[config.mk]
export PLATFORM = asap7
export DESIGN_NAME = seq_restoring_divider
export DESIGN_NICKNAME = d
export VERILOG_FILES = /design/src/rtl/div_pkg.sv /design/src/rtl/div_step.sv /design/src/rtl/seq_restoring_divider.sv
export SDC_FILE = /design/constraint.sdc
export NUM_CORES = 1
export LEC_CHECK = 0
export ABC_AREA = 1
export BUFFER_PORTS_ARGS = -buffer_cell BUFx2_ASAP7_75t_R
export CORE_ASPECT_RATIO = 0.5
export CORE_MARGIN = 0.75
export CORE_UTILIZATION = 58
export CORNER = BC
export DETAILED_ROUTE_END_ITERATION = 8
export GPL_TIMING_DRIVEN = 0
export PLACE_DENSITY = 0.84
export RECOVER_POWER = 100
export SYNTH_ARGS = -nofsm -noshare
export SYNTH_HDL_FRONTEND = slang
export SYNTH_SLANG_ARGS = --single-unit
[constraint.sdc]
# times in ps, capacitances in fF
create_clock -name clk -period 270 [get_ports clk]
set_input_delay 27 -clock clk [delete_from_list [all_inputs] [get_ports clk]]
set_output_delay 27 -clock clk [all_outputs]
set_load 2 [all_outputs]
[src/rtl/div_pkg.sv]
// Shared types and constants for the sequential restoring divider.
// The FSM encoding and the divide-by-zero quotient live here so that the top and its users agree.
package div_pkg;

    typedef enum logic [1:0] {
        IDLE = 2'd0,
        BUSY = 2'd1,
        DONE = 2'd2
    } state_t;

    localparam int DEF_W     = 16;
    localparam int DW        = 2 * DEF_W;
    localparam int ITER_LAST = DW - 1;

    localparam logic [DW-1:0] DIV0_QUOT = '1;

endpackage

[src/rtl/div_step.sv]
// One combinational restoring-division step: shift in the next dividend bit,
// trial-subtract the divisor in W+1 bits and restore on a negative result.
module div_step
    import div_pkg::*;
#(
    parameter int W = DEF_W
) (
    input  logic [W:0]   r,
    input  logic         din,
    input  logic [W-1:0] divisor,
    output logic [W:0]   r_new,
    output logic         qbit
);

    logic [W:0] t;
    logic       unused_r_msb;

    // R < divisor holds between steps, so its MSB never carries into T.
    assign unused_r_msb = r[W];
    assign t            = {r[W-1:0], din};

    always_comb begin
        r_new = t;
        qbit  = 1'b0;
        if (t >= {1'b0, divisor}) begin
            r_new = t - {1'b0, divisor};
            qbit  = 1'b1;
        end
    end

endmodule

[src/rtl/seq_restoring_divider.sv]
// Multi-cycle unsigned restoring divider: 2W-bit dividend / W-bit divisor, one quotient bit per clock,
// valid/ready handshakes on both sides.
module seq_restoring_divider
    import div_pkg::*;
#(
    parameter int W  = DEF_W,
    parameter int CW = 6
) (
    input  logic           clk,
    input  logic           rst_n,
    input  logic           in_valid,
    output logic           in_ready,
    input  logic [2*W-1:0] dividend,
    input  logic [W-1:0]   divisor,
    output logic           out_valid,
    input  logic           out_ready,
    output logic [2*W-1:0] quotient,
    output logic [W-1:0]   remainder,
    output logic           div_by_zero
);

    state_t         state;
    state_t         next_state;
    logic [2*W-1:0] q_reg;
    logic [W:0]     r_reg;
    logic [W-1:0]   d_reg;
    logic [CW-1:0]  cnt;
    logic           dz_reg;
    logic [W:0]     r_next;
    logic           q_bit;

    div_step #(.W(W)) u_step (
        .r       (r_reg),
        .din     (q_reg[2*W-1]),
        .divisor (d_reg),
        .r_new   (r_next),
        .qbit    (q_bit)
    );

    always_ff @(posedge clk or negedge rst_n) begin
        if (!rst_n) begin
            state <= IDLE;
        end else begin
            state <= next_state;
        end
    end

    always_comb begin
        next_state = state;
        case (state)
            IDLE: if (in_valid) next_state = (divisor == '0) ? DONE : BUSY;
            BUSY: if (cnt == '0) next_state = DONE;
            DONE: if (out_ready) next_state = IDLE;
            default: next_state = IDLE;
        endcase
    end

    // Results are only driven while DONE so a partially shifted quotient never leaks out.
    always_comb begin
        in_ready    = (state == IDLE);
        out_valid   = (state == DONE);
        quotient    = '0;
        remainder   = '0;
        div_by_zero = 1'b0;
        if (state == DONE) begin
            quotient    = q_reg;
            remainder   = r_reg[W-1:0];
            div_by_zero = dz_reg;
        end
    end

    always_ff @(posedge clk or negedge rst_n) begin
        if (!rst_n) begin
            q_reg  <= '0;
            r_reg  <= '0;
            d_reg  <= '0;
            cnt    <= '0;
            dz_reg <= 1'b0;
        end else begin
            case (state)
                IDLE: begin
                    if (in_valid) begin
                        d_reg  <= divisor;
                        dz_reg <= (divisor == '0);
                        if (divisor == '0) begin
                            q_reg <= {(2*W){1'b1}};
                            r_reg <= {1'b0, dividend[W-1:0]};
                        end else begin
                            q_reg <= dividend;
                            r_reg <= '0;
                            cnt   <= CW'(2*W-1);
                        end
                    end
                end
                BUSY: begin
                    q_reg <= {q_reg[2*W-2:0], q_bit};
                    r_reg <= r_next;
                    if (cnt != '0) cnt <= cnt - 1'b1;
                end
                default: ;
            endcase
        end
    end

endmodule
==> results of run 1 <==
## worst max-delay path, stage by stage, from the launching register on
cell and delay (ps):
DFFASRHQNx1 68, INVx3 17, NOR2x1 15, INVx2 8, OAI21x1 12, OAI21x1 12
AOI21x1 10, NAND2x1 12, AOI21x1 10, BUFx6f 19, BUFx12f 19, AOI21x1 11
OAI21x1 12, AOI21x1 10
## worst min-delay path by stage
stage | start | cells after the start | slack (ps) | endpoint
finish | dividend[23] | 3 | 2 | q_reg[23]
global route | dividend[25] | 3 | 0.4 | q_reg[25]
CTS | dividend[23] | 3 | 2 | q_reg[23]
detailed placement | cnt[5] | 1 | 42 | cnt[5]
global placement | cnt[5] | 1 | 39 | cnt[5]
floorplan | rst_n | 0 | 10 | cnt[0]
## per-stage QoR
stage,instance area [um^2],power [uW],hold slack (ps)
floorplan,88.6,3730,10.1
global placement,97.7,4040,39.1
detailed placement,97.7,4080,41.7
CTS,101,4340,1.83
global route,100,4490,0.373
finish,100,4340,1.67
## cells in the final DEF (no fill, tap or decap), types with 7 or more instances in the layout
cell	n
AOI22x1	15
OA211x2	16
DFFASRHQNx1	73
AO221x1	8
AO32x1	8
AND2x2	11
OR2x2	7
TIEHIx1	73
OAI21x1	40
AOI21x1	49
AND3x1	46
BUFx2	148
NOR2x1	96
BUFx4	9
NAND2x1	56
INVx1	66
XOR2x2	17
INVx2	11
OA21x2	17
XNOR2x2	14
AO21x1	45
## kinds of logic (layout without fill, tap and decap cells)
logic type,Yosys count,count (layout),synth area share [%]
xor+xnor,33,33,6.23
buf+inv,121,252,8.79
other cells,1,73,0.0512
compound gates,200,200,26.3
simple gates,237,237,25.7
flops,73,73,32.4
fa+ha+maj,3,3,0.546
## cell type report
type                       instances  area (um^2)  area share (%)
timing repair buffer             117         8.53            8.51
buffer                            41         3.69            3.68
multi-input combinational        473         50.0            49.9
sequential                        73         27.7            27.6
clock inverter                     6        0.729           0.728
tie                               73         3.19            3.19
tap                               62         1.81            1.80
clock buffer                       9        0.919           0.917
inverter                          79         3.69            3.68
## per-layer routing
| layer | vias to the layer above | track usage (%) | share of wire, % |
|---|---|---|---|
| M6 | 0 | 0 | 0 |
| M2 | 3661 | 30.8 | 35 |
| M4 | 79 | 3.69 | 14 |
| M5 | 0 | 2.80 | 3.2 |
| M7 | - | 0 | 0 |
| M3 | 585 | 25.6 | 47 |
| M1 | 2535 | - | - |
## power breakdown
| group | switching (uW) | internal, uW | total (uW) |
|---|---|---|---|
| sequential | 211 | 696 | 907 |
| combinational | 1800 | 1380 | 3180 |
| clock | 163 | 94.4 | 257 |
## what timing repair did
action,in CTS,in global routing
gates resized for setup,1,0
hold endpoints to repair,16,0
endpoints found under the setup margin,10,4
hold buffers,16,0
==> out/qor.csv, run 1 <==
stage;metric;value;unit
timing;setup_viol;0;
setup_path;r2r_cells;13;
setup_path;r2r-end;r_reg[12];
synth;synthTopCellsByArea;DFFASRHQNx1 32%, NOR2x1 9.6%, AOI21x1 6.7%;
drt;route.m3.wl;918;um
setup_path;crit_fanout;10;
drt;num_vias;6860;
drt;wl_m4;282;um
placed_design;dp_slack;24.6;ps
timing;final_hold_viol_count;0;
drt;routed_wirelength;1950;um
global_route;grt_pass1_vias;6340;
power_and_ir_drop;worst_ir_drop_vdd;0.0114;V
floorplan;initial_core_util;59.6;%
timing;slew_viol_final;0;
floorplan;dieWidth;18.7;um
synth;netlist-cell-type-count;38;
timing;post-route-period-util;95.1;%
cells_and_area;area_growth;17.3;%
floorplan;rows;31;
synth;syn_area;85.4;um^2
synth;synthArstFlopShare;100;%
synth;synthTopCellsByCount;94 x NOR2x1, 73 x DFFASRHQNx1, 65 x INVx1;
clock_tree;cts_tree;done;
cells_and_area;fin_nets;920;
synth;synth-seq-area-share;32.4;%
synth;synthCells;668;
timing;worstMarginPinSlew;264;ps
global_route;grt_remaining_overflow;0;
synth;synth_top_flop_cell;DFFASRHQNx1;
synth;ys_warn_count;1;
global_route;grt_pass1_wl;3050;um
hold_path;min_path_type;in -> reg;
setup_path;worstSetupStartpointType;register;
clock_tree;postCtsSetupBuffers;0;
clock_tree;cts_sinks;73;
setup_path;crit_start;r_reg[7];
setup_path;worstPathRequired;305;ps
drt;first_pass_iters;4;
cells_and_area;drive_gt1_share;32.0;%
drt;viasPerCell;7.35;
setup_path;timing.rr.start;r_reg[7];
status;status;complete, no violations;
global_route;track_usage;12.9;%
timing;fin_crit;257;ps
cells_and_area;fillers;819;
floorplan;die_area;188;um^2
setup_path;endpoint_kind;register;
clock_tree;cts_max_path_buffers;2;
synth;synth_top_area_cell;DFFASRHQNx1;
cells_and_area;fin_cells;933;
floorplan;io_pins;103;
timing;rsz0062_at_grt;no;
drt;wl_m2;689;um
floorplan;core_area;143;um^2
floorplan;die_h;10.1;um
cells_and_area;largest_register_ffs;32;
setup_path;crit_type;reg -> reg;
timing;slew_headroom;17.6;%
timing;clock.fmax;3900;MHz
placed_design;post-place-cells;903;
setup_path;crit_end;r_reg[12];
placed_design;dpl.hpwl;1530;um
cells_and_area;antenna_cells;0;
global_route;grt_max_degree;74;
synth;yosys.area.top_type_share;32.4;%
synth;ys_ff_latch;73;
clock_tree;cts_buffers;9;
flow_run;max-cap-violations;0;
power_and_ir_drop;p_leak;0.0514;uW
placed_design;gp_congestion;0.601;
placed_design;io_buffers;101;
cells_and_area;final_core_utilization;69.9;%
clock_tree;root_buffer;BUFx4;
clock_tree;worstSkewPairLatency;48;ps
drt;drt-wirelength-per-cell;2.09;um
timing;setup_ws;13.3;ps
timing;totalNegativeSetupSlack;0;ps
power_and_ir_drop;pwr_density_cell;43300;nW/um^2
synth;avgSynthCellArea;0.128;um^2
drt;drc;0;
drt;ant_nets;0;
setup_path;regToRegSetupSlack;13;ps
synth;synth_most_common_cell;NOR2x1;
timing;skew;3.70;ps
setup_path;worst-endpoint-arrival;291;ps
clock_tree;clkTransAtPathRegs;21;ps
clock_tree;htreeDepth;3;
drt;dr.first_iter.drc_count;145;
(Power assumes the default switching activity.)
==> inputs of run 2 (changes only) <==
Settings changed: BUFFER_PORTS_ARGS -buffer_cell BUFx2_ASAP7_75t_R to -buffer_cell BUFx3_ASAP7_75t_R, CORE_UTILIZATION 58 to 53, PLACE_DENSITY 0.84 to 0.81.
Clock period 270 ps to 220 ps, I/O delays scaled along.
==> out/qor.csv, run 2 (synthesis results as in run 1) <==
stage;metric;value;unit;change
setup_path;worstPathRequired;256;ps;was 305 ps
drt;num_vias;7373;;was 6860
floorplan;rows;33;;was 31
drt;drt-wirelength-per-cell;2.10;um;was 2.09 um
timing;worstMarginPinSlew;264;ps;about the same
power_and_ir_drop;p_clk_share;5.7;%;was 5.9%
timing;skew;4.30;ps;was 3.70 ps
timing;slew_viol_final;0;;unchanged
timing;rsz0062_at_grt;yes;;was no
clock_tree;worstSkewPairLatency;50;ps;was 48 ps
timing;final_hold_viol_count;0;;unchanged
timing;clock.fmax;4420;MHz;was 3900 MHz
setup_path;path_cells;XOR2x2 -> NOR2x1 -> NAND2x1 -> NOR2x2 -> OAI21x1 -> NAND2x2 -> BUFx6f -> AOI21x1 -> OAI21x1 -> AOI21x1;;was INVx3 -> NOR2x1 -> INVx2 -> OAI21x1 -> OAI21x1 -> AOI21x1 -> NAND2x1 -> AOI21x1 -> BUFx6f -> BUFx12f -> AOI21x1 -> OAI21x1 -> AOI21x1
placed_design;dp_slack;-27.1;ps;was 24.6 ps
cells_and_area;final_common_cell;BUFx3;;was BUFx2
cells_and_area;multiInputGateArea;50.6;um^2;was 50.0 um^2
cells_and_area;drive_gt1_share;40.3;%;was 32.0%
clock_tree;root_buffer;BUFx4;;unchanged
clock_tree;cts_max_path_buffers;2;;unchanged
placed_design;io_buffers;101;;unchanged
cells_and_area;final_core_utilization;69.3;%;was 69.9%
flow_run;max-cap-violations;0;;unchanged
timing;slew_headroom;17.4;%;was 17.6%
setup_path;regToRegSetupSlack;-6;ps;was 13 ps
timing;totalNegativeSetupSlack;-28.4;ps;was 0 ps
power_and_ir_drop;pwr_density_cell;53800;nW/um^2;was 43300 nW/um^2
global_route;grt_pass1_wl;3300;um;was 3050 um
cells_and_area;postLayoutCellArea;111;um^2;was 100 um^2
drt;ant_nets;0;;unchanged
drt;drc;0;;unchanged
setup_path;endpoint_kind;register;;unchanged
power_and_ir_drop;combPwrFrac;76.6;%;was 73.2%
placed_design;gp_congestion;0.574;;was 0.601
power_and_ir_drop;switching_share;48.3;%;was 50.0%
drt;first_pass_iters;5;;was 4
setup_path;worstSetupStartpointType;register;;unchanged
global_route;track_usage;12.7;%;was 12.9%
hold_path;min_path_type;in -> reg;;unchanged
cells_and_area;fin_nets;1011;;was 920
clock_tree;clkTransAtPathRegs;21;ps;about the same
placed_design;dpl.hpwl;1540;um;was 1530 um
cells_and_area;antenna_cells;0;;unchanged
global_route;grt_remaining_overflow;0;;unchanged
global_route;grt_max_degree;74;;unchanged
power_and_ir_drop;internal_power;3080;uW;was 2170 uW
timing;fin_crit;226;ps;was 257 ps
clock_tree;cts_buffers;9;;unchanged
floorplan;initial_core_util;53.5;%;was 59.6%
cells_and_area;area_growth;29.6;%;was 17.3%
floorplan;io_pins;103;;unchanged
cells_and_area;final_cell_mix;164 x BUFx3, 93 x NOR2x1, 73 x DFFASRHQNx1, 73 x TIEHIx1, 70 x BUFx2;;was 148 x BUFx2, 96 x NOR2x1, 73 x DFFASRHQNx1, 73 x TIEHIx1, 66 x INVx1
setup_path;crit_path_top_delay_cell;DFFASRHQNx1;;unchanged
clock_tree;cts_sinks;73;;unchanged
setup_path;crit_fanout;5;;was 10
cells_and_area;largest_register_ffs;32;;unchanged
power_and_ir_drop;p_leak;0.0619;uW;was 0.0514 uW
floorplan;core_area;160;um^2;was 143 um^2
setup_path;crit_type;reg -> reg;;unchanged
drt;routed_wirelength;2170;um;was 1950 um
clock_tree;cts_tree;done;;unchanged
setup_path;critPathTopFamily;simple AND/OR/NAND/NOR gates;;was compound AO/OA/AOI/OAI gates
placed_design;placed_area;99.3;um^2;was 97.7 um^2
status;violations;negative setup slack;;
floorplan;dieWidth;19.5;um;was 18.7 um
timing;setup_ws;-6.10;ps;was 13.3 ps
timing;setup_viol;11;;was 0
power_and_ir_drop;worst_ir_drop_vdd;0.0174;V;was 0.0114 V
timing;timing.hold.ws;1.12;ps;was 1.67 ps
clock_tree;htreeDepth;3;;unchanged
setup_path;worst-endpoint-arrival;262;ps;was 291 ps
drt;viasPerCell;7.17;;was 7.35
setup_path;path_buf_inv;1;;was 4
drt;dr.first_iter.drc_count;169;;was 145
setup_path;critPathMaxStageDelay;53;ps;was 68 ps
power_and_ir_drop;switchingPower;2870;uW;was 2170 uW
global_route;grt_pass1_vias;6760;;was 6340
timing;post-route-period-util;103;%;was 95.1%
floorplan;die_area;204;um^2;was 188 um^2
floorplan;die_h;10.5;um;was 10.1 um
status;status;finished, violations left;;was complete, no violations
power_and_ir_drop;seqPwrFrac;17.7;%;was 20.9%
cells_and_area;seq_area;27.7;um^2;unchanged
cells_and_area;fillers;769;;was 819
run 2: cell types whose count changed in the layout (fill, tap and decap cells not counted), sizes merged:
| cell | delta |
|---|---|
| BUF | +92 |
run 2: final cells by class:
cell class / instances / share of cell area [%]
tie cells: 73 / 2.88
inverters: 79 / 3.46
flip-flops and latches: 73 / 25.0
well taps: 66 / 1.74
clock buffers: 10 / 0.895
multi-input cells: 473 / 45.7
plain buffers: 42 / 3.58
clock inverters: 6 / 0.724
repair buffers: 207 / 16.1
run 2: path summary, 6_finish.rpt:
kind / from / end / cells past startpoint
worst min register to register: cnt[5] / cnt[5] / 1
worst max register to register: d_reg[15] / r_reg[3] / 10
max in group asynchronous: rst_n / cnt[5] / 2
min in group asynchronous: rst_n / d_reg[7] / 2
worst min-delay path: dividend[2] / r_reg[2] / 4
worst max-delay path: d_reg[15] / r_reg[3] / 10
run 2: layer usage:
layer  vias up  wire length, um  track usage (%)
M5           0               79             3.13
M3         610             1040             25.8
M7           -                0                0
M1        2716                -                -
M6           0                0                0
M2        3940              746             29.6
M4         107              295             3.28
run 2: through the flow:
step,total power [uW],cells
finish,5960,1029
global route,6120,1029
CTS,5790,1017
detailed placement,5030,907
global placement,4990,907
floorplan,4580,740
run 2: timing repair:
item                                   4_1_cts  5_1_grt
endpoints found under the hold margin       26        1
pin swaps                                   15       23
resized for setup                           22       13
hold buffers                                42        1
setup buffers                               50       11
setup endpoints to repair                   45       55
gates cloned                                 2        0
run 2: tightest hold or removal path: cells and delay by family:
kind	cells	cell delay, ps
compound gates	2	23
buf+inv	1	10
simple gates	1	8
run 2: power by group through the flow:
stage	Sequential [uW]	Combinational [uW]	Clock, uW
2_1_floorplan	1090	3480	0
3_3_place_gp	1120	3870	0
3_5_place_dp	1130	3900	0
4_1_cts	1050	4400	339
5_1_grt	1070	4700	352
6_report	1050	4560	341
==> inputs of run 3 (changes only) <==
Settings changed: CORE_ASPECT_RATIO 0.5 to 1.25.
==> out/qor.csv, run 3 (synthesis results as in run 1) <==
stage;metric;value;unit;change
cells_and_area;final_common_cell;BUFx3;;unchanged
setup_path;cp_common_cell;AOI21x1;;
drt;viasPerCell;6.89;;was 7.17
floorplan;core_area;159;um^2;was 160 um^2
flow_run;max-cap-violations;0;;unchanged
timing;slew_viol_final;0;;unchanged
cells_and_area;area_growth;31.8;%;was 29.6%
drt;wl_m2;661;um;was 746 um
hold_path;min_path_type;in -> reg;;unchanged
setup_path;crit_type;reg -> reg;;unchanged
setup_path;worst-endpoint-arrival;264;ps;was 262 ps
setup_path;critPathMaxStageDelay;48;ps;was 53 ps
drt;routed_wirelength;2200;um;was 2170 um
status;violations;negative setup slack;;unchanged
clock_tree;cts_tree;done;;unchanged
setup_path;critPathTopFamily;flip-flops;;was simple AND/OR/NAND/NOR gates
status;status;finished, violations left;;unchanged
drt;route.m3.wl;1240;um;was 1040 um
timing;setup_viol;17;;was 11
cells_and_area;final_core_utilization;70.7;%;was 69.3%
drt;ant_nets;0;;unchanged
cells_and_area;fin_cells;1069;;was 1029
power_and_ir_drop;pwr_density_cell;54400;nW/um^2;was 53800 nW/um^2
cells_and_area;drive_gt1_share;40.8;%;was 40.3%
setup_path;crit_path_top_delay_cell;DFFASRHQNx1;;unchanged
timing;skew;4.22;ps;was 4.30 ps
clock_tree;htreeDepth;3;;unchanged
clock_tree;cts_max_path_buffers;2;;unchanged
floorplan;rows;52;;was 33
timing;setup_ws;-11.3;ps;was -6.10 ps
timing;rsz0062_at_grt;yes;;unchanged
floorplan;die_h;15.7;um;was 10.5 um
drt;first_pass_iters;4;;was 5
setup_path;path_buf_inv;3;;was 1
placed_design;post-place-cells;945;;was 907
clock_tree;cts_sinks;73;;unchanged
clock_tree;cts_buffers;9;;unchanged
power_and_ir_drop;worst_ir_drop_vdd;0.0136;V;was 0.0174 V
global_route;track_usage;13.1;%;was 12.7%
drt;wl_m4;221;um;was 295 um
setup_path;endpoint_kind;register;;unchanged
cells_and_area;fillers;737;;was 769
timing;final_hold_viol_count;0;;unchanged
timing;clock.fmax;4320;MHz;was 4420 MHz
clock_tree;worstSkewPairLatency;48;ps;was 50 ps
cells_and_area;fin_nets;1013;;was 1011
clock_tree;root_buffer;BUFx4;;unchanged
clock_tree;clkTransAtPathRegs;20;ps;was 21 ps
drt;drc;0;;unchanged
floorplan;dieWidth;12.9;um;was 19.5 um
placed_design;io_buffers;101;;unchanged
setup_path;crit_fanout;3;;was 5
cells_and_area;largest_register_ffs;32;;unchanged
floorplan;io_pins;103;;unchanged
global_route;grt_pass1_vias;6969;;was 6760
placed_design;dpl.hpwl;1580;um;was 1540 um
drt;dr.first_iter.drc_count;150;;was 169
floorplan;initial_core_util;53.6;%;was 53.5%
timing;fin_crit;231;ps;was 226 ps
cells_and_area;antenna_cells;0;;unchanged
floorplan;die_area;202;um^2;was 204 um^2
placed_design;gp_congestion;0.575;;was 0.574
global_route;grt_max_degree;74;;unchanged
power_and_ir_drop;p_leak;0.0627;uW;was 0.0619 uW
setup_path;path_cells;INVx1 -> NAND2x2 -> INVx2 -> FAx1 -> NAND3x1 -> BUFx3 -> AOI21x1 -> NOR2x1 -> XOR2x2 -> OAI21x1 -> AOI21x1;;was XOR2x2 -> NOR2x1 -> NAND2x1 -> NOR2x2 -> OAI21x1 -> NAND2x2 -> BUFx6f -> AOI21x1 -> OAI21x1 -> AOI21x1
drt;num_vias;7362;;was 7373
drt;drt-wirelength-per-cell;2.06;um;was 2.10 um
setup_path;worstSetupStartpointType;register;;unchanged
global_route;grt_remaining_overflow;0;;unchanged
setup_path;worstPathRequired;253;ps;was 256 ps
timing;worstMarginPinSlew;266;ps;was 264 ps
timing;timing.hold.ws;0.774;ps;was 1.12 ps
timing;post-route-period-util;105;%;was 103%
global_route;grt_pass1_wl;3370;um;was 3300 um
cells_and_area;final_cell_mix;163 x BUFx3, 88 x NOR2x1, 73 x DFFASRHQNx1, 73 x TIEHIx1, 70 x BUFx2;;was 164 x BUFx3, 93 x NOR2x1, 73 x DFFASRHQNx1, 73 x TIEHIx1, 70 x BUFx2
timing;slew_headroom;17.0;%;was 17.4%
-- run 3: what timing repair did --
action | CTS | global route
gates resized for setup | 20 | 19
hold buffers | 38 | 2
endpoints found under the hold margin | 22 | 5
setup buffers | 47 | 19
setup endpoints to repair | 43 | 56
cloned | 2 | 0
pin swaps | 26 | 23
-- run 3: cell type report --
type | count | area, um^2 | area share [%]
plain buffers | 42 | 3.98 | 3.54
clock buffers | 13 | 1.53 | 1.36
clock inverters | 3 | 0.262 | 0.233
inverters | 79 | 3.86 | 3.43
multi-input cells | 473 | 50.7 | 45.0
flip-flops and latches | 73 | 27.7 | 24.6
well taps | 104 | 3.03 | 2.69
tie cells | 73 | 3.19 | 2.84
repair buffers | 209 | 18.4 | 16.3
-- run 3: per-layer routing --
| metal | GRT usage [%] | part of all wire, % | vias up |
|---|---|---|---|
| M2 | 26.7 | 30 | 3953 |
| M6 | 0 | 0 | 0 |
| M4 | 2.47 | 10 | 104 |
| M5 | 2.90 | 3.6 | 0 |
| M1 | - | - | 2722 |
| M7 | 0 | 0 | - |
| M3 | 30.8 | 56 | 583 |
-- run 3: worst paths after layout --
path                              start   endpoint  slack (ps)  depth (start not counted)
min reg2reg                      cnt[5]     cnt[5]          41                          1
min in group asynchronous         rst_n  q_reg[15]          28                          2
min                        dividend[25]  q_reg[25]         0.8                          3
max in group asynchronous         rst_n   r_reg[3]         130                          2
max reg2reg                    d_reg[0]   r_reg[8]         -11                         11
max                            d_reg[0]   r_reg[8]         -11                         11
-- run 3: worst min-delay path, cell delays in order --
cell and delay [ps]:
BUFx3 10, AO21x1 12, AO221x1 17
-- run 3: power breakdown --
group          internal (uW)  total, uW  switching (uW)
logic                   2200       4700            2500
clock network            179        362             183
registers                854       1070             215
total                   3230       6130            2900
-- run 3: metrics by stage --
step                      area [um^2]  setup TNS [ps]  worst slack (ps)  total power, uW
after detailed placement          100            -217             -24.5             5030
after global placement            100            -184             -22.3             4990
after global routing              113            -181             -14.3             6310
after floorplan                  88.6           -31.4             -7.48             4580
final                             113           -83.0             -11.3             6130
after CTS                         110           -33.7             -4.95             5810
